<file path="config.mk">
export PLATFORM = asap7
export DESIGN_NAME = dcache_controller_flat
export DESIGN_NICKNAME = d
export VERILOG_FILES = /design/src/rtl/dcache_pkg.sv /design/src/rtl/dcache_if.sv /design/src/rtl/dcache_sram.sv /design/src/rtl/dcache_controller.sv /design/src/flat_wrapper.sv
export SDC_FILE = /design/constraint.sdc
export NUM_CORES = 2
export LEC_CHECK = 0
export BUFFER_PORTS_ARGS = -buffer_cell BUFx2_ASAP7_75t_R
export CORE_AREA = 1.2 1.2 89.5 89.7
export CORNER = TC
export DETAILED_ROUTE_END_ITERATION = 7
export DIE_AREA = 0 0 90.7 90.9
export PLACE_DENSITY_LB_ADDON = 0.08
export SLEW_MARGIN = 20
export SYNTH_ARGS = -nofsm -noshare
export SYNTH_HDL_FRONTEND = slang
export SYNTH_HIERARCHICAL = 1
export SYNTH_MEMORY_MAX_BITS = 65536
export SYNTH_MINIMUM_KEEP_SIZE = 0
export SYNTH_SLANG_ARGS = --single-unit
</file>
<file path="constraint.sdc">
# times in ps, capacitances in fF
create_clock -name clk_i -period 800 [get_ports clk_i]
set_input_delay 40 -clock clk_i [delete_from_list [all_inputs] [get_ports clk_i]]
set_output_delay 40 -clock clk_i [all_outputs]
set_load 3 [all_outputs]
</file>
<file path="src/rtl/dcache_pkg.sv">
`default_nettype none
// +----------------------------------------------------------------------------+
// | Module      : dcache_pkg                                                   |
// | Description : Shared geometry, FSM encoding and address-field helpers for  |
// |               the direct-mapped write-back L1 data cache.                  |
// | Revision    : 1.0  initial release                                         |
// +----------------------------------------------------------------------------+

`ifndef DCACHE_PKG_MACROS
`define DCACHE_PKG_MACROS
// Address-field extraction: tag | index | byte offset
`define DC_TAG(a)  a[dcache_pkg::ADDR_W-1 : dcache_pkg::OFFSET_W+dcache_pkg::INDEX_W]
`define DC_IDX(a)  a[dcache_pkg::OFFSET_W+dcache_pkg::INDEX_W-1 : dcache_pkg::OFFSET_W]
`define DC_WSEL(a) a[dcache_pkg::OFFSET_W-1 : dcache_pkg::WSEL_LSB]
`endif

package dcache_pkg;

    localparam int ADDR_W         = 32;
    localparam int WORD_W         = 32;
    localparam int LINE_W         = 256;
    localparam int NUM_LINES      = 16;

    localparam int OFFSET_W       = 5;
    localparam int INDEX_W        = 4;
    localparam int TAG_W          = ADDR_W - INDEX_W - OFFSET_W;   // 23

    // Word select inside a line: addr[4:2]
    localparam int WSEL_LSB       = 2;
    localparam int WSEL_W         = OFFSET_W - WSEL_LSB;           // 3
    localparam int WORDS_PER_LINE = LINE_W / WORD_W;               // 8

    typedef enum logic [1:0] {
        ST_IDLE      = 2'd0,
        ST_WRITEBACK = 2'd1,
        ST_REFILL    = 2'd2
    } state_t;

endpackage

`default_nettype wire

</file>
<file path="src/rtl/dcache_if.sv">
`default_nettype none
// +----------------------------------------------------------------------------+
// | Module      : dcache_if                                                    |
// | Description : CPU-side request bus and memory-side line-transfer bus of    |
// |               the data cache. slave = cache view, master = pipeline/memory.|
// | Revision    : 1.0  initial release                                         |
// +----------------------------------------------------------------------------+
interface dcache_if;
    import dcache_pkg::*;

    logic                cpu_req_i;
    logic                cpu_we_i;
    logic [ADDR_W-1:0]   cpu_addr_i;
    logic [WORD_W-1:0]   cpu_data_i;
    logic [WORD_W-1:0]   cpu_data_o;
    logic                cpu_stall_o;

    logic                mem_req_o;
    logic                mem_we_o;
    logic [ADDR_W-1:0]   mem_addr_o;
    logic [LINE_W-1:0]   mem_data_o;
    logic                mem_ack_i;
    logic [LINE_W-1:0]   mem_data_i;

    modport slave (
        input  cpu_req_i, cpu_we_i, cpu_addr_i, cpu_data_i,
        output cpu_data_o, cpu_stall_o,
        output mem_req_o, mem_we_o, mem_addr_o, mem_data_o,
        input  mem_ack_i, mem_data_i
    );

    modport master (
        output cpu_req_i, cpu_we_i, cpu_addr_i, cpu_data_i,
        input  cpu_data_o, cpu_stall_o,
        input  mem_req_o, mem_we_o, mem_addr_o, mem_data_o,
        output mem_ack_i, mem_data_i
    );

endinterface

`default_nettype wire

</file>
<file path="src/rtl/dcache_sram.sv">
`default_nettype none
// +----------------------------------------------------------------------------+
// | Module      : dcache_sram                                                  |
// | Description : Tag, valid, dirty and line-data storage. Asynchronous read,  |
// |               synchronous write of a full line or of a single word.        |
// | Revision    : 1.0  initial release                                         |
// +----------------------------------------------------------------------------+
module dcache_sram
    import dcache_pkg::*;
(
    input  logic                clk_i,
    input  logic                rst_i,
    input  logic [INDEX_W-1:0]  idx_i,
    // read port
    output logic                valid_o,
    output logic                dirty_o,
    output logic [TAG_W-1:0]    tag_o,
    output logic [LINE_W-1:0]   line_o,
    // full-line install (refill): sets valid, clears dirty
    input  logic                line_we_i,
    input  logic [TAG_W-1:0]    tag_i,
    input  logic [LINE_W-1:0]   line_i,
    // single-word store: sets dirty
    input  logic                word_we_i,
    input  logic [WSEL_W-1:0]   word_sel_i,
    input  logic [WORD_W-1:0]   word_i
);

    logic [NUM_LINES-1:0] valid_q;
    logic [NUM_LINES-1:0] dirty_q;
    logic [TAG_W-1:0]     tag_q  [NUM_LINES];
    logic [LINE_W-1:0]    data_q [NUM_LINES];

    // Bit offset of the selected word inside the line
    logic [7:0] word_base;
    assign word_base = {word_sel_i, 5'd0};

    // Status bits are the only state cleared by reset
    always_ff @(posedge clk_i) begin
        if (rst_i) begin
            valid_q <= '0;
            dirty_q <= '0;
        end else if (line_we_i) begin
            valid_q[idx_i] <= 1'b1;
            dirty_q[idx_i] <= 1'b0;
        end else if (word_we_i) begin
            dirty_q[idx_i] <= 1'b1;
        end
    end

    // Tag and data arrays carry no reset; valid bits qualify them
    always_ff @(posedge clk_i) begin
        if (line_we_i) begin
            data_q[idx_i] <= line_i;
            tag_q[idx_i]  <= tag_i;
        end else if (word_we_i) begin
            data_q[idx_i][word_base +: WORD_W] <= word_i;
        end
    end

    assign valid_o = valid_q[idx_i];
    assign dirty_o = dirty_q[idx_i];
    assign tag_o   = tag_q[idx_i];
    assign line_o  = data_q[idx_i];

endmodule

`default_nettype wire

</file>
<file path="src/rtl/dcache_controller.sv">
`default_nettype none
// +----------------------------------------------------------------------------+
// | Module      : dcache_controller                                            |
// | Description : Direct-mapped, write-back, write-allocate L1 data cache.     |
// |               Hits complete in the request cycle; misses stall the pipe    |
// |               while a write-back and/or refill line transfer runs.         |
// | Revision    : 1.0  initial release                                         |
// +----------------------------------------------------------------------------+
module dcache_controller
    import dcache_pkg::*;
(
    input  logic     clk_i,
    input  logic     rst_i,
    dcache_if.slave  bus
);

    state_t state_q;
    state_t state_d;

    logic [INDEX_W-1:0] req_idx;
    logic [TAG_W-1:0]   req_tag;
    logic [WSEL_W-1:0]  req_wsel;
    logic [7:0]         rd_base;

    logic               line_valid;
    logic               line_dirty;
    logic [TAG_W-1:0]   line_tag;
    logic [LINE_W-1:0]  line_data;

    logic               hit;
    logic               line_we;
    logic               word_we;

    // Byte-lane bits are always zero for word-aligned accesses
    logic unused_addr_bits;
    assign unused_addr_bits = ^bus.cpu_addr_i[WSEL_LSB-1:0];

    assign req_idx  = `DC_IDX(bus.cpu_addr_i);
    assign req_tag  = `DC_TAG(bus.cpu_addr_i);
    assign req_wsel = `DC_WSEL(bus.cpu_addr_i);
    assign rd_base  = {req_wsel, 5'd0};

    dcache_sram u_sram (
        .clk_i      (clk_i),
        .rst_i      (rst_i),
        .idx_i      (req_idx),
        .valid_o    (line_valid),
        .dirty_o    (line_dirty),
        .tag_o      (line_tag),
        .line_o     (line_data),
        .line_we_i  (line_we),
        .tag_i      (req_tag),
        .line_i     (bus.mem_data_i),
        .word_we_i  (word_we),
        .word_sel_i (req_wsel),
        .word_i     (bus.cpu_data_i)
    );

    assign hit = bus.cpu_req_i & line_valid & (line_tag == req_tag);

    assign bus.cpu_stall_o = (bus.cpu_req_i & ~hit) | (state_q != ST_IDLE);
    assign bus.cpu_data_o  = (hit & ~bus.cpu_we_i) ? line_data[rd_base +: WORD_W] : '0;

    // FSM state register
    always_ff @(posedge clk_i) begin
        if (rst_i) begin
            state_q <= ST_IDLE;
        end else begin
            state_q <= state_d;
        end
    end

    // Next-state, memory-bus drive and array write enables
    always_comb begin
        state_d        = state_q;
        bus.mem_req_o  = 1'b0;
        bus.mem_we_o   = 1'b0;
        bus.mem_addr_o = '0;
        bus.mem_data_o = '0;
        line_we        = 1'b0;
        word_we        = 1'b0;

        case (state_q)
            ST_IDLE: begin
                if (bus.cpu_req_i) begin
                    if (hit) begin
                        // Store hits, including the replay after a refill
                        word_we = bus.cpu_we_i & ~rst_i;
                    end else if (line_valid & line_dirty) begin
                        state_d = ST_WRITEBACK;
                    end else begin
                        state_d = ST_REFILL;
                    end
                end
            end
            ST_WRITEBACK: begin
                bus.mem_req_o  = 1'b1;
                bus.mem_we_o   = 1'b1;
                bus.mem_addr_o = {line_tag, req_idx, {OFFSET_W{1'b0}}};
                bus.mem_data_o = line_data;
                if (bus.mem_ack_i) begin
                    state_d = ST_REFILL;
                end
            end
            ST_REFILL: begin
                bus.mem_req_o  = 1'b1;
                bus.mem_addr_o = {req_tag, req_idx, {OFFSET_W{1'b0}}};
                if (bus.mem_ack_i) begin
                    // A reset coinciding with the ack must not install the line
                    line_we = ~rst_i;
                    state_d = ST_IDLE;
                end
            end
            default: begin
                state_d = ST_IDLE;
            end
        endcase
    end

endmodule

`default_nettype wire
</file>
<file path="src/flat_wrapper.sv">
// flat-port wrapper written by rule: the top's interface ports become plain ports
module dcache_controller_flat import dcache_pkg::*;
  (clk_i, rst_i, bus_cpu_req_i, bus_cpu_we_i, bus_cpu_addr_i, bus_cpu_data_i, bus_cpu_data_o, bus_cpu_stall_o, bus_mem_req_o, bus_mem_we_o, bus_mem_addr_o, bus_mem_data_o, bus_mem_ack_i, bus_mem_data_i);
  dcache_if bus_i ();
  input  logic clk_i;
  input  logic rst_i;
  input wire logic [$bits(bus_i.cpu_req_i)-1:0] bus_cpu_req_i;
  input wire logic [$bits(bus_i.cpu_we_i)-1:0] bus_cpu_we_i;
  input wire logic [$bits(bus_i.cpu_addr_i)-1:0] bus_cpu_addr_i;
  input wire logic [$bits(bus_i.cpu_data_i)-1:0] bus_cpu_data_i;
  output wire logic [$bits(bus_i.cpu_data_o)-1:0] bus_cpu_data_o;
  output wire logic [$bits(bus_i.cpu_stall_o)-1:0] bus_cpu_stall_o;
  output wire logic [$bits(bus_i.mem_req_o)-1:0] bus_mem_req_o;
  output wire logic [$bits(bus_i.mem_we_o)-1:0] bus_mem_we_o;
  output wire logic [$bits(bus_i.mem_addr_o)-1:0] bus_mem_addr_o;
  output wire logic [$bits(bus_i.mem_data_o)-1:0] bus_mem_data_o;
  input wire logic [$bits(bus_i.mem_ack_i)-1:0] bus_mem_ack_i;
  input wire logic [$bits(bus_i.mem_data_i)-1:0] bus_mem_data_i;
  assign bus_i.cpu_req_i = bus_cpu_req_i;
  assign bus_i.cpu_we_i = bus_cpu_we_i;
  assign bus_i.cpu_addr_i = bus_cpu_addr_i;
  assign bus_i.cpu_data_i = bus_cpu_data_i;
  assign bus_cpu_data_o = bus_i.cpu_data_o;
  assign bus_cpu_stall_o = bus_i.cpu_stall_o;
  assign bus_mem_req_o = bus_i.mem_req_o;
  assign bus_mem_we_o = bus_i.mem_we_o;
  assign bus_mem_addr_o = bus_i.mem_addr_o;
  assign bus_mem_data_o = bus_i.mem_data_o;
  assign bus_i.mem_ack_i = bus_mem_ack_i;
  assign bus_i.mem_data_i = bus_mem_data_i;
  dcache_controller u_core (.clk_i(clk_i), .rst_i(rst_i), .bus(bus_i));
endmodule
</file>
==> impl_metrics.csv <==
group,metric,value,unit
routing,route.detailed.wl_per_inst,4.62,um
run_status,violations,"max-slew violations, negative setup slack",
global_route,grt_pass1_wl,146000,um
sta,worstMarginPinSlew,389,ps
place,dp_cells,21300,
sta,hold_viol,0,
critical_path,r2r-start,"u_core/u_sram/tag_q[3][1]",
routing,first_iter_violations,5847,
cts,cts_buffers,270,
sta,clock_skew,16.5,ps
logic_synthesis,synth_warnings,34,
global_route,track_usage,0.152,
sta,period_needed,801,ps
layout,layout-drive-gt1-share,0.340,
critical_path,crit_chain,"BUFx8 -> BUFx12f -> BUFx10 -> BUFx24 -> BUFx16f -> BUFx24 -> NAND2x2 -> OA211x2 -> OA33x2 -> AND2x2 -> NAND2x1 -> OA211x2 -> OR3x2 -> AOI21x1 -> BUFx3",
critical_path,path_delay_family,"buffers and inverters",
layout,instances_no_fill,23800,
min_path,hp-start,"bus_mem_data_i[76]",
critical_path,cp.arrival,761,ps
logic_synthesis,yosysTopAreaCell,"DFFHQNx1",
global_route,grt_max_degree,139,
critical_path,cp.required,760,ps
sta,setup_violations,1,
critical_path,startpoint,"bus_cpu_addr_i[6]",
power,p_per_area,5350,nW/um^2
flow_run,cap_violations,0,
layout,fin_nets,22700,
cts,clock_latency,153,ps
floorplan,dieHeight,90.9,um
logic_synthesis,synth_seq_cells,4498,
logic_synthesis,synthTopCellsByArea,"DFFHQNx1 (44%), AOI22x1 (20%), OA211x2 (9.4%)",
place,hpwl,69600,um
cts,cts.path.max_buffers,4,
sta,slew_violations,101,
critical_path,worst_path_max_delay_cell,"BUFx16f",
critical_path,critPathCaptureType,"primary output",
place,portBuffers,640,
global_route,first_global_vias,189000,
critical_path,path_max_fanout,65,
sta,setup_slack,-0.645,ps
sta,timing.slew.headroom,-0.216,
logic_synthesis,yosysMostFrequentCell,"DFFHQNx1",
floorplan,rows,327,
critical_path,crit_type,"input port to primary output",
logic_synthesis,ys_dominant_reg_cell,"DFFHQNx1",
logic_synthesis,synth-seq-area-share,0.444,
cts,clk_pin_slew,15,ps
critical_path,crit_path_start_kind,"input port",
layout,areaGrowthSynthToFinish,12.1,%
routing,firstDrtPassIters,5,
routing,ant_nets,0,
sta,fmax,1250,MHz
routing,totalWireLength,110000,um
sta,min_period_over_period,1.00,
logic_synthesis,netlist.area_leader.share,0.444,
routing,num_vias,226000,
critical_path,path_buf_inv,7,
cts,cts_tree,"done",
global_route,overflow,0,
sta,setup_tns,-0.645,ps
floorplan,io_pins,648,
power,power.leakage,3.15,uW
logic_synthesis,async_flop_share,0,
logic_synthesis,syn-instance-count,20700,
cts,cts-htree-levels,5,
cts,cts-root-buf,"BUFx24",
cts,cts_sinks,4498,
logic_synthesis,ys_types,37,
logic_synthesis,syn_area_per_cell,0.143,sq um
routing,m3_length,51700,um
place,globalplace.congestion,0.617,
min_path,hp-class,"input port to register",
floorplan,core,7790,sq um
critical_path,slowest_delay,55,ps
floorplan,initial_core_util,0.379,
routing,drc,0,
routing,wl_m4,10800,um
sta,holdWs,23.7,ps
logic_synthesis,syn_area,2960,sq um
power,max-vdd-ir-drop,2900,uV
routing,m2Wirelength,42500,um
floorplan,die_w,90.7,um
floorplan,die_area,8240,sq um
layout,n_antenna_cell,0,
run_status,status,"finished, violations left",
routing,vias_per_cell,9.51,
logic_synthesis,synthTopCellsByCount,"DFFHQNx1 (4498), AOI22x1 (4096), NAND2x1 (2512)",
routing by layer:
metal,vias to the layer above,GRT usage,part of all wire
M7,-,0.0000530,0.00011
M3,14100,0.301,0.47
M6,6,0.0000149,0.000036
M5,14,0.0412,0.044
M2,133000,0.356,0.39
M1,77700,-,-
M4,1557,0.0436,0.098
cells in the final DEF (no fill, tap or decap), types with 6 or more instances in the layout:
cell / netlist / routed
OA33x2: 561 / 561
BUFx6f: 16 / 610
BUFx4f: 47 / 49
AO21x2: 0 / 16
OAI22x1: 261 / 261
BUFx10: 0 / 95
OA21x2: 36 / 36
OR2x2: 22 / 21
AO21x1: 374 / 358
AND4x1: 11 / 6
NAND2x1: 2512 / 2508
AOI21x1: 38 / 38
DFFHQNx1: 4498 / 4497
NOR2x1: 257 / 257
INVx1: 2411 / 2408
OA211x2: 2388 / 2388
BUFx2: 1956 / 2663
OAI21x1: 9 / 9
INVx3: 0 / 17
BUFx8: 0 / 7
OR4x1: 13 / 13
AND3x1: 368 / 362
AND2x2: 294 / 294
BUFx3: 345 / 548
BUFx16f: 0 / 6
AND3x2: 0 / 6
BUFx24: 0 / 318
AO22x1: 30 / 30
AOI22x1: 4096 / 4096
OR3x1: 78 / 77
sequential cells by signal, summed over array words and instances (netlist names):
| name | count |
|---|---|
| u_core/u_sram/data_q | 4096 |
| u_core/u_sram/tag_q | 368 |
| u_core/u_sram/dirty_q | 16 |
| u_core/u_sram/valid_q | 16 |
| u_core/state_q | 2 |
worst register-to-register path, stage delays in order, from the launching register on:
cell	delay, ps
DFFHQNx1	62
NAND2x1	12
OA211x2	35
OA33x2	40
AND2x2	26
XOR2x2	29
OR4x1	36
OR4x1	42
OR5x2	67
INVx1	24
AND5x1	48
BUFx6f	26
INVx4	16
OR5x1	50
BUFx6f	24
BUFx4f	54
OAI22x1	19
BUFx2	24
BUFx2	18
BUFx6f	16
BUFx2	52
AOI22x1	36
BUFx2	28
area by class of cell:
cell class	count	area [sq um]
Multi-Input combinational cell	11400	1360
Clock buffer	436	147
Fill cell	37600	4480
Tap cell	1147	33.4
Sequential cell	4498	1310
Inverter	2416	106
Timing Repair Buffer	3862	352
Tie cell	5	0.219
Clock inverter	36	6.23
stage by stage:
step           utilization  cell area, sq um  total power (uW)  worst slack, ps
2_1_floorplan            -              2960             10600             69.6
3_3_place_gp         0.386              3010             11100            -11.0
3_5_place_dp         0.386              3010             11100            -3.23
4_1_cts              0.424              3300             17700             8.40
5_1_grt              0.425              3310             18100            -6.32
6_report             0.425              3310             17700           -0.645
repair_timing:
item                                    4_1_cts  5_1_grt
setup buffers                                 0        3
endpoints found under the hold margin      4498        0
gates cloned                                  0        5
endpoints found under the setup margin        4       24
gates resized for setup                       1       14
hold buffers                               1979        0
pin swaps                                     0        4
logic make-up after synthesis:
logic type / synth area share
AO/OA/AOI/OAI: 0.353
buffers and inverters: 0.0972
flip-flops: 0.444
AND/OR/NAND/NOR: 0.106
XOR/XNOR: 0.000380
other: 0.0000148
final timing paths:
kind	to	slack (ps)	cells past startpoint
worst max register to register	u_core/u_sram/data_q[6][28]	2	22
worst min register to register	u_core/u_sram/data_q[0][241]	52	1
worst min-delay path	u_core/u_sram/data_q[14][76]	24	8
worst max-delay path	bus_cpu_data_o[14]	-0.6	15
power by group:
group / internal (uW) / switching, uW / total [uW]
registers: 7880 / 574 / 8460
logic: 1310 / 1300 / 2610
clock network: 4100 / 2550 / 6660
total: 13300 / 4420 / 17700
Note: power is estimated with default switching activity, not from simulation.
